[src/rtl/sm_stream_accumulator.sv]
// sm_sa_fifo: generic first-word-fall-through FIFO with wrap-bit pointers.
// Latency: a pushed word is visible at dout_o the cycle after the push edge.
// Backpressure: full_o/empty_o are pre-edge flags; the caller gates push/pop on them.
module sm_sa_fifo #(
  parameter int W     = 9,
  parameter int DEPTH = 4
) (
  input  logic         clk,
  input  logic         reset,
  input  logic         push_i,
  input  logic         pop_i,
  input  logic [W-1:0] din_i,
  output logic [W-1:0] dout_o,
  output logic         full_o,
  output logic         empty_o
);
  localparam int AW = $clog2(DEPTH);

  logic [W-1:0] mem_q [DEPTH];
  logic [AW:0]  wr_q;
  logic [AW:0]  rd_q;

  // Pointer update; the extra MSB distinguishes full from empty.
  always_ff @(posedge clk or posedge reset) begin
    if (reset) begin
      wr_q <= '0;
      rd_q <= '0;
    end else begin
      if (push_i) wr_q <= wr_q + (AW+1)'(1);
      if (pop_i)  rd_q <= rd_q + (AW+1)'(1);
    end
  end

  // Storage write; contents need no reset because the pointers define validity.
  always_ff @(posedge clk) begin
    if (push_i) mem_q[wr_q[AW-1:0]] <= din_i;
  end

  assign dout_o  = mem_q[rd_q[AW-1:0]];
  assign empty_o = (wr_q == rd_q);
  assign full_o  = (wr_q[AW] != rd_q[AW]) && (wr_q[AW-1:0] == rd_q[AW-1:0]);
endmodule

// sm_stream_accumulator: buffers sign-magnitude samples, sums COUNT_MAX of them per frame with saturation.
// Latency: COUNT_MAX+1 cycles from the first push edge to out_valid under a continuous stream.
// Backpressure: in_ready = enable & !full; a frame held in HOLD stops pops so the FIFO fills.
module sm_stream_accumulator #(
  parameter int ACC_W      = 16,
  parameter int COUNT_MAX  = 8,
  parameter int FIFO_DEPTH = 4
) (
  input  logic             clk,
  input  logic             reset,
  input  logic             enable,
  input  logic             in_valid,
  output logic             in_ready,
  input  logic [7:0]       in_data,
  input  logic             in_overflow,
  output logic             out_valid,
  input  logic             out_ready,
  output logic [ACC_W-1:0] out_sum,
  output logic             out_overflow,
  output logic             out_saturated,
  output logic             busy
);
  typedef enum logic [1:0] {IDLE = 2'd0, ACCUM = 2'd1, HOLD = 2'd2} state_t;

  localparam logic [ACC_W-1:0] MAX_V    = {1'b0, {(ACC_W-1){1'b1}}};
  localparam logic [ACC_W-1:0] MIN_V    = {1'b1, {(ACC_W-1){1'b0}}};
  localparam logic [7:0]       LAST_CNT = 8'(COUNT_MAX);

  state_t           state_q, state_d;
  logic [ACC_W-1:0] acc_q, acc_d;
  logic [7:0]       count_q, count_d;
  logic             ovf_q, ovf_d;
  logic             sat_q, sat_d;

  logic             fifo_full, fifo_empty;
  logic             push, pop;
  logic [8:0]       head;
  logic [ACC_W-1:0] mag_ext, value, sat_sum;
  logic [ACC_W:0]   sum_w;
  logic             pos_clamp, neg_clamp;

  assign in_ready = enable & ~fifo_full & ~reset;
  assign push     = in_valid & in_ready;

  sm_sa_fifo #(.W(9), .DEPTH(FIFO_DEPTH)) u_fifo (
    .clk     (clk),
    .reset   (reset),
    .push_i  (push),
    .pop_i   (pop),
    .din_i   ({in_overflow, in_data}),
    .dout_o  (head),
    .full_o  (fifo_full),
    .empty_o (fifo_empty)
  );

  // Sign-magnitude to two's complement; negative zero (8'h80) naturally maps to 0.
  assign mag_ext = {{(ACC_W-7){1'b0}}, head[6:0]};
  assign value   = head[7] ? -mag_ext : mag_ext;

  // One extra bit of headroom; a mismatch of the top two bits means the true sum left the range.
  assign sum_w     = {acc_q[ACC_W-1], acc_q} + {value[ACC_W-1], value};
  assign pos_clamp = ~sum_w[ACC_W] &  sum_w[ACC_W-1];
  assign neg_clamp =  sum_w[ACC_W] & ~sum_w[ACC_W-1];
  assign sat_sum   = pos_clamp ? MAX_V : (neg_clamp ? MIN_V : sum_w[ACC_W-1:0]);

  // Frame state, accumulator, sample count and sticky flags; acc_q doubles as the held result.
  always_ff @(posedge clk or posedge reset) begin
    if (reset) begin
      state_q <= IDLE;
      acc_q   <= '0;
      count_q <= '0;
      ovf_q   <= 1'b0;
      sat_q   <= 1'b0;
    end else begin
      state_q <= state_d;
      acc_q   <= acc_d;
      count_q <= count_d;
      ovf_q   <= ovf_d;
      sat_q   <= sat_d;
    end
  end

  // Next state: start a frame on the first pop, accumulate until COUNT_MAX, hold until accepted.
  always_comb begin
    state_d = state_q;
    acc_d   = acc_q;
    count_d = count_q;
    ovf_d   = ovf_q;
    sat_d   = sat_q;
    pop     = 1'b0;
    if (enable) begin
      case (state_q)
        IDLE: begin
          if (!fifo_empty) begin
            pop     = 1'b1;
            acc_d   = value;
            count_d = 8'd1;
            ovf_d   = head[8];
            sat_d   = 1'b0;
            state_d = (COUNT_MAX == 1) ? HOLD : ACCUM;
          end
        end
        ACCUM: begin
          if (!fifo_empty) begin
            pop     = 1'b1;
            acc_d   = sat_sum;
            count_d = count_q + 8'd1;
            ovf_d   = ovf_q | head[8];
            sat_d   = sat_q | pos_clamp | neg_clamp;
            if (count_q + 8'd1 == LAST_CNT) state_d = HOLD;
          end
        end
        HOLD: begin
          if (out_ready) state_d = IDLE;
        end
        default: state_d = IDLE;
      endcase
    end
  end

  assign out_valid     = (state_q == HOLD);
  assign out_sum       = acc_q;
  assign out_overflow  = ovf_q;
  assign out_saturated = sat_q;
  assign busy          = (state_q != IDLE);
endmodule

[config.mk]
export PLATFORM = asap7
export DESIGN_NAME = sm_stream_accumulator
export DESIGN_NICKNAME = d
export VERILOG_FILES = /design/src/rtl/sm_stream_accumulator.sv
export SDC_FILE = /design/constraint.sdc
export NUM_CORES = 1
export LEC_CHECK = 0
export ABC_AREA = 1
export BUFFER_PORTS_ARGS = -buffer_cell BUFx2_ASAP7_75t_R
export CELL_PAD_IN_SITES_DETAIL_PLACEMENT = 1
export CELL_PAD_IN_SITES_GLOBAL_PLACEMENT = 1
export CORE_AREA = 1 1 13.4 13.6
export CORNER = WC
export CTS_CLUSTER_SIZE = 16
export DETAILED_ROUTE_END_ITERATION = 10
export DIE_AREA = 0 0 14.4 14.6
export PLACE_DENSITY_LB_ADDON = 0.1
export SETUP_SLACK_MARGIN = 15.0
export SLEW_MARGIN = 5
export SYNTH_ARGS = -nofsm -noshare
export SYNTH_HDL_FRONTEND = slang
export SYNTH_SLANG_ARGS = --single-unit
[constraint.sdc]
# times in ps, capacitances in fF
create_clock -name clk -period 2700 [get_ports clk]
set_input_delay 270 -clock clk [delete_from_list [all_inputs] [get_ports clk]]
set_output_delay 270 -clock clk [all_outputs]
set_load 2 [all_outputs]
==> results of run 1 <==
[worst paths after layout]
check	end	cells after the start	slack [ps]	startpoint
max	out_sum[6]	22	1334	u_fifo.rd_q[0]
min	count_q[3]	1	87	count_q[3]
max reg2reg	out_sum[6]	22	1334	u_fifo.rd_q[0]
min reg2reg	count_q[3]	1	87	count_q[3]
max in group asynchronous	out_sum[7]	2	2407	reset
min in group asynchronous	u_fifo.wr_q[1]	2	232	reset
[synth_stat cells]
| cell type | count | area [sq um] |
|---|---|---|
| BUFx3 | 2 | 0.175 |
| AND2x2 | 18 | 1.57 |
| OR3x1 | 4 | 0.350 |
| NAND2x1 | 56 | 4.90 |
| NAND2x2 | 1 | 0.146 |
| BUFx4f | 3 | 0.350 |
| OAI22x1 | 6 | 0.875 |
| INVx3 | 1 | 0.0729 |
| OR5x1 | 1 | 0.117 |
| AOI22x1 | 2 | 0.292 |
| XNOR2x2 | 2 | 0.321 |
| OA22x2 | 1 | 0.146 |
| BUFx12f | 2 | 0.525 |
| OR2x2 | 1 | 0.0875 |
| NAND3x1 | 9 | 1.44 |
| TIEHIx1 | 1 | 0.0437 |
| AO221x1 | 1 | 0.146 |
| AND3x1 | 12 | 1.05 |
| DFFHQNx1 | 36 | 10.5 |
| XOR2x2 | 18 | 2.89 |
| NAND3x2 | 1 | 0.292 |
| AOI21x1 | 41 | 4.78 |
| AOI211x1 | 1 | 0.175 |
| AO21x1 | 69 | 6.04 |
| XOR2x1 | 3 | 0.525 |
| OAI21x1 | 53 | 6.18 |
| BUFx2 | 16 | 1.17 |
| OA21x2 | 11 | 1.12 |
| NOR3x1 | 2 | 0.321 |
| DFFASRHQNx1 | 34 | 12.9 |
| AO22x1 | 5 | 0.656 |
| OA211x2 | 3 | 0.350 |
| INVx1 | 87 | 3.81 |
| BUFx6f | 2 | 0.292 |
| OR4x1 | 1 | 0.102 |
| NOR2x2 | 9 | 1.31 |
| INVx2 | 5 | 0.292 |
| NOR2x1 | 94 | 8.22 |
| FAx1 | 2 | 0.408 |
[through the flow]
stage / cell area (sq um) / instances
after floorplan: 76.4 / 649
after global placement: 79.4 / 755
after detailed placement: 79.4 / 755
after CTS: 81.1 / 771
after global routing: 81.1 / 771
final: 81.1 / 771
[sequential cells by signal (all words and copies together) (netlist names)]
| register | cells |
|---|---|
| count_q | 8 |
| u_fifo.wr_q | 3 |
| state_q | 2 |
| u_fifo.rd_q | 3 |
| out_sum | 16 |
| u_fifo.mem_q | 36 |
| out_overflow | 1 |
| out_saturated | 1 |
[final cells by class]
class | count | area (sq um) | share of cell area [%]
Clock buffer | 12 | 1.36 | 1.67
Tie cell | 34 | 1.49 | 1.83
Clock inverter | 4 | 0.335 | 0.414
Inverter | 93 | 4.18 | 5.16
Timing Repair Buffer | 39 | 2.84 | 3.51
Tap cell | 92 | 2.68 | 3.31
Sequential cell | 70 | 23.4 | 28.8
Multi-Input combinational cell | 427 | 44.8 | 55.3
[cell families after synthesis]
group           Yosys count  synth area share [%]
fa+ha+maj                 2                 0.545
other cells               1                0.0584
buf+inv                 118                  8.91
simple gates            209                  26.6
compound gates          193                  27.7
flops                    70                  31.2
xor+xnor                 23                  4.98
[critical path, stage by stage, from the launching register on]
cell	delay [ps]
DFFASRHQNx1	173
BUFx2	136
INVx2	103
AO21x1	57
OAI21x1	40
INVx1	41
AO21x1	73
NAND3x2	75
NOR2x2	35
INVx1	31
NAND2x1	26
NOR2x1	29
INVx2	20
OAI21x1	35
AND2x2	41
OAI21x1	21
OAI21x1	27
FAx1	91
NOR2x1	45
INVx1	28
NAND2x1	104
NOR2x1	57
OAI22x1	29
[routing by layer]
metal  vias up  part of all wire, %  GRT usage (%)
M1        2051                    -              -
M2        2762                   40           18.8
M3         136                   54           19.2
M4          32                  3.9           1.65
M5           0                  2.1           2.31
M6           0                    0              0
M7           -                    0              0
==> flow_summary.toml, run 1 <==
[outcome]
run_status = "finished, final reports clean"

[place]
globalplace.congestion = 0.560
pre_cts_slack_ps = 1336
dp_hpwl_um = 1140
port_buffers = 34

[drt]
postRouteAntennaNets = 0
drt-m2-wl_um = 573
drcViolationCount = 0
vias = 4981
wl_m3_um = 765
drtPass1Iterations = 3
postRouteWirelength_um = 1430
post_drt_wl_per_cell_um = 1.85
wl_m4_um = 56
drtIter0Drc = 105
vias_per_cell = 6.46

[timing]
fin_tns_setup_ps = 0
rsz0062_at_grt = "no"
setup_viol = 0
slew_violations = 0
max_freq_mhz = 732
worst_pin_slew_ps = 266
hold_viol = 0
min_period_over_period_pct = 50.6
max_slew_margin_pct = 17.0
hold_ws_ps = 86.5
finalWorstSetupSlack_ps = 1334
fin_crit_ps = 1366
skew_ps = 6.63

[yosys]
ys_seq_elements = 70
avgSynthCellArea_sq_um = 0.122
syn_area_sq_um = 74.9
ys_types = 39
synth_cells = 616
synth.yosys.warnings = 1
seq_area_frac_synth_pct = 31.2

[flow_run]
drv_cap = 0

[global_routing]
grt_pass1_wl_um = 2380
grt_pass1_vias = 5009
grt-ovfl-total = 0
grtUsageTotal_pct = 8.72
grt_max_degree = 35

[floorplan]
placementRows = 46
die_x_um = 14.4
core_sq_um = 154
dieArea_sq_um = 210
start_util_pct = 48.8
fp.dieH_um = 14.6
io_pins = 35

[layout]
n_antenna_cell = 0
fin_util_pct = 52.8
final_common_cell = "NOR2x1"
area_delta_synth_final_pct = 8.23
nFillCells = 1127
layout_common_cells = "NOR2x1 (94), INVx1 (86), AO21x1 (69)"
nets = 690
final_layout_size_suffix_gt1_share_pct = 18.7

[clock_network]
cts_hold_buf = 0
cts_root_buf = "BUFx4"
cts_setup_buffers = 0
clockBufferDepth = 2
cts_repair_resize_count = 0
htreeDepth = 3
cts_tree = "done"
cts.sinks = 70
clk_pin_slew_worst_paths_ps = 35
numCtsBuffers = 9
insertion_delay_ps = 94

[critical_path]
endpoint_kind = "flop"
crit_required_ps = 2759
critPathKind = "flop to flop"
worst-path-max-fanout = 22
cp.arrival_ps = 1425
cp-start-kind = "flop"

[worst_hold_path]
hold_path_class = "flop to flop"
Power of run 1 is not shown: default switching activity piles up to over one toggle a cycle in this logic, so the estimate is an artifact.
==> run 2, diff against run 1 <==
Settings changed: ABC_AREA 1 to 0.
Clock period 2700 ps to 1190 ps, I/O delays scaled along.
==> run 2 against run 1 <==
Against the previous run: die area unchanged; register-to-register slack worse by 1300 ps; via count down 7.5%; synthesized area down 12%; count of clock-buffer cells in the layout up 1; critical endpoint is now out_sum[14].
==> flow_summary.toml, run 2 <==
[outcome]
run_status = "finished, final reports clean"

[drt]
top_layer = "M5"
postRouteWirelength_um = 1370
post_drt_wl_per_cell_um = 2.07
postRouteAntennaNets = 0
wl_m4_um = 81
drt-m2-wl_um = 602
vias = 4607
drtPass1Iterations = 3
wl_m3_um = 642
vias_per_cell = 7.00
drtIter0Drc = 94
drcViolationCount = 0

[floorplan]
placementRows = 46
fp.dieH_um = 14.6
start_util_pct = 42.8
die_x_um = 14.4
dieArea_sq_um = 210
core_sq_um = 154
io_pins = 35

[critical_path]
reg2regPathDepth = 19
worst-path-max-fanout = 39
cp.arrival_ps = 1199
critPathKind = "flop to flop"
crit_required_ps = 1258
cp-start-kind = "flop"
endpoint_kind = "flop"
startpoint = "u_fifo.rd_q[1]"
timing.rr.start = "u_fifo.rd_q[1]"

[timing]
fin_crit_ps = 1130
hold_viol = 0
min_period_over_period_pct = 95.0
fin_tns_setup_ps = 0
setup_viol = 0
worst_pin_slew_ps = 263
rsz0062_at_grt = "no"
max_slew_margin_pct = 17.9
skew_ps = 7.54
slew_violations = 0
finalWorstSetupSlack_ps = 59.8
max_freq_mhz = 885

[yosys]
synth.yosys.warnings = 1
yosysMostFrequentCell = "NAND2x1"
seq_area_frac_synth_pct = 35.6
synthArstFlopShare_pct = 48.6
synth_commonest_cells = "NAND2x1 (61), INVx1 (59), OA21x2 (56)"
synth.top_cell.area_share_pct = 19.6
synth_area_leaders = "DFFASRHQNx1 (20%), DFFHQNx1 (16%), OA21x2 (8.7%)"
ys_seq_elements = 70
yosys.area.top_type = "DFFASRHQNx1"
ys_types = 42
avgSynthCellArea_sq_um = 0.132
synth_cells = 499
syn_area_sq_um = 65.7
synth_top_flop_cell = "DFFHQNx1"

[layout]
fin_util_pct = 48.0
layout_common_cells = "NAND2x1 (61), INVx1 (58), OA21x2 (56)"
n_antenna_cell = 0
final_layout_size_suffix_gt1_share_pct = 36.9
nFillCells = 1049
nets = 577
final_common_cell = "NAND2x1"
largest_register_ffs = 36
stdcell_area_sq_um = 73.7
area_delta_synth_final_pct = 12.1
multiInputGateArea_sq_um = 37.6
seqCellArea_sq_um = 23.4

[global_routing]
grt-ovfl-total = 0
grt_pass1_wl_um = 2210
grt_max_degree = 40
grt_pass1_vias = 4425
grtUsageTotal_pct = 8.24

[clock_network]
clockBufferDepth = 2
insertion_delay_ps = 95
numCtsBuffers = 9
htreeDepth = 3
cts.sinks = 70
cts_tree = "done"
cts_root_buf = "BUFx4"
clk_pin_slew_worst_paths_ps = 41
cts_repair_resize_count = 0

[worst_hold_path]
hold_path_class = "input port to async pin"

[place]
globalplace.congestion = 0.534
placed_area_sq_um = 70.8
port_buffers = 34
dp_hpwl_um = 971
pre_cts_slack_ps = 42.7

[flow_run]
drv_cap = 0
-- run 2: cell types whose count changed in the layout (fill, tap and decap cells not counted), moves of 28 or more --
cell | before | now
AO21x1 | 69 | 34
OAI21x1 | 53 | 6
OA21x2 | 11 | 56
AOI21x1 | 41 | 8
INVx1 | 86 | 58
NOR2x1 | 94 | 13
-- run 2: per-stage QoR --
step	hold WS (ps)	std cells
6_report	37.2	658
5_1_grt	34.7	658
4_1_cts	36.4	655
3_5_place_dp	90.4	639
3_3_place_gp	88.7	639
2_1_floorplan	85.6	532
-- run 2: area by class of cell --
cell class	instances	area share, %
Multi-Input combinational cell	343	51.0
Clock inverter	3	0.672
Timing Repair Buffer	44	4.43
Inverter	59	3.52
Sequential cell	70	31.7
Tap cell	92	3.64
Clock buffer	13	2.99
Tie cell	34	2.02
-- run 2: worst paths after layout --
check	end	slack, ps
max in group asynchronous	out_overflow	1004
worst min-delay path	out_sum[14]	37
min in group clk	u_fifo.mem_q[1][6]	63
worst max-delay path	out_sum[14]	60
worst min register to register	count_q[7]	89
worst max register to register	out_sum[14]	60
-- run 2: critical path, stage by stage, from the launching register on --
cell and delay, ps:
DFFASRHQNx1 85, BUFx5 68, NAND2x1 25, OA211x2 63, OR4x1 85, OA21x2 55, XOR2x2 52, OA22x2 42
AO22x2 46, OA221x2 58, OR2x6 44, AND3x1 26, OA21x2 37, NOR2x1 24, FAx1 124, OR2x2 66
NAND2x1 55, AND2x2 66, AO21x1 33, OR2x2 29
-- run 2: logic make-up after synthesis --
| family | after synthesis | synth area share (%) |
|---|---|---|
| flops | 70 | 35.6 |
| other cells | 1 | 0.0665 |
| simple gates | 149 | 21.1 |
| xor+xnor | 36 | 8.85 |
| buf+inv | 85 | 7.16 |
| compound gates | 153 | 26.0 |
| fa+ha+maj | 5 | 1.22 |
-- run 2: repair_timing --
action | in CTS | in global routing
hold buffers | 0 | 0
setup buffers | 0 | 3
setup endpoints to repair | 0 | 4
-- run 2: routing by layer --
| metal | up-vias | track usage (%) |
|---|---|---|
| M1 | 1782 | - |
| M2 | 2654 | 19.5 |
| M3 | 141 | 15.8 |
| M4 | 30 | 2.06 |
| M5 | 0 | 2.75 |
| M6 | 0 | 0 |
| M7 | - | 0 |
Power of run 2 is left out for the same reason.
==> run 3, diff against run 2 <==
Settings changed: CORE_AREA 1 1 13.4 13.6 to 1 1 15.6 11.5, CTS_BUF_LIST set to BUFx4_ASAP7_75t_R, DIE_AREA 0 0 14.4 14.6 to 0 0 16.6 12.5.
==> run 3 against run 2 <==
Against the previous run: non-clock buffer count shrank 1; worst hold slack gained 24 ps; critical path depth unchanged; die area is 1.3% lower; routed wire length is 0.22% lower; count of clock-buffer cells in the layout decreased by 4; critical path type unchanged; via count up 1.4%; first-iteration DRC count is 5.3% lower; final area is 2.0% lower; setup slack better by 6.7 ps; register-to-register slack better by 7 ps; flip-flop and latch count is the same.
==> flow_summary.toml, run 3 (synthesis results as in run 2) <==
[critical_path]
cp.arrival_ps = 1190
slowest_stage = "FAx1"
cp-start-kind = "flop"
critPathKind = "flop to flop"
endpoint_kind = "flop"
cp.buffers_inverters = 1
worst-path-max-fanout = 39
path_cells = "BUFx6f -> NAND2x1 -> OA211x2 -> OR4x1 -> OA21x2 -> XOR2x2 -> OA22x2 -> AO22x2 -> OA221x2 -> OR2x6 -> AND3x1 -> OA21x2 -> NOR2x1 -> FAx1 -> OR2x2 -> NAND2x1 -> AND2x2 -> AO21x1 -> OR2x2"
slowest_delay_ps = 125
crit_required_ps = 1256
cp_top_family = "simple AND/OR/NAND/NOR gates"

[layout]
seqCellArea_sq_um = 23.4
final_common_cell = "NAND2x1"
n_antenna_cell = 0
stdcell_area_sq_um = 72.2
nets = 576
layout_common_cells = "NAND2x1 (61), INVx1 (58), OA21x2 (56)"
final_layout_size_suffix_gt1_share_pct = 36.8
largest_register_ffs = 36
multiInputGateArea_sq_um = 37.6
area_delta_synth_final_pct = 9.87
nFillCells = 987

[place]
placed_area_sq_um = 70.3
globalplace.congestion = 0.562
dp_hpwl_um = 971
port_buffers = 34

[clock_network]
insertion_delay_ps = 96
cts_repair_resize_count = 0
cts_root_buf = "BUFx4"
clockBufferDepth = 2
cts_setup_buffers = 0
cts_hold_buf = 0
cts.sinks = 70
cts_tree = "done"
clk_pin_slew_worst_paths_ps = 40
numCtsBuffers = 9
htreeDepth = 3

[drt]
wl_m3_um = 580
wl_m4_um = 91
post_drt_wl_per_cell_um = 2.12
drt-m2-wl_um = 665
drtIter0Drc = 89
postRouteWirelength_um = 1360
drcViolationCount = 0
postRouteAntennaNets = 0
top_layer = "M5"
vias = 4673
drtPass1Iterations = 4
vias_per_cell = 7.29

[global_routing]
grt_pass1_vias = 4301
grt_max_degree = 40
grt_pass1_wl_um = 2170
grt-ovfl-total = 0
grtUsageTotal_pct = 8.19

[timing]
skew_ps = 6.77
rsz0062_at_grt = "no"
setup_viol = 0
max_freq_mhz = 890
fin_crit_ps = 1123
slew_violations = 0
max_slew_margin_pct = 18.2
fin_tns_setup_ps = 0
worst_pin_slew_ps = 262
min_period_over_period_pct = 94.4
hold_viol = 0

[floorplan]
start_util_pct = 44.1
io_pins = 35
placementRows = 38
core_sq_um = 149
fp.dieH_um = 12.5
die_x_um = 16.6
dieArea_sq_um = 208

[worst_hold_path]
hold_path_class = "input port to flop"

[flow_run]
drv_cap = 0

[outcome]
run_status = "finished, final reports clean"
## run 3: cell type report
class	count	share of cell area, %
Clock buffer	9	1.27
Clock inverter	7	1.11
Inverter	59	3.59
Multi-Input combinational cell	343	52.1
Sequential cell	70	32.4
Tap cell	76	3.07
Tie cell	34	2.06
Timing Repair Buffer	43	4.46
## run 3: worst paths after layout
check / startpoint / end / slack [ps] / depth (start not counted)
max: u_fifo.rd_q[1] / out_sum[14] / 67 / 19
min: in_data[7] / u_fifo.mem_q[0][7] / 61 / 2
max reg2reg: u_fifo.rd_q[1] / out_sum[14] / 67 / 19
min reg2reg: count_q[7] / count_q[7] / 94 / 1
max in group asynchronous: reset / out_sum[4] / 1047 / 2
min in group asynchronous: reset / u_fifo.wr_q[0] / 82 / 2
## run 3: metrics by stage
stage / hold slack, ps / worst slack [ps] / cells / utilization (%)
after global routing: 54.8 / 40.1 / 641 / 48.5
after global placement: 90.1 / 63.0 / 622 / 47.2
final: 61.4 / 66.5 / 641 / 48.5
after CTS: 59.9 / 41.3 / 638 / 48.3
after floorplan: 85.6 / 147 / 532 / -
after detailed placement: 92.5 / 53.5 / 622 / 47.2
## run 3: worst register-to-register path, stage delays in order, from the launching register on
cell	delay, ps
DFFASRHQNx1	93
BUFx6f	58
NAND2x1	38
OA211x2	61
OR4x1	87
OA21x2	57
XOR2x2	53
OA22x2	42
AO22x2	46
OA221x2	58
OR2x6	45
AND3x1	27
OA21x2	37
NOR2x1	22
FAx1	125
OR2x2	67
NAND2x1	53
AND2x2	65
AO21x1	32
OR2x2	29
## run 3: routing by layer
layer	GRT usage, %	vias to the layer above
M2	21.6	2696
M3	14.1	173
M7	0	-
M4	2.47	25
M1	-	1779
M5	1.84	0
M6	0	0
Power of run 3 is left out for the same reason.
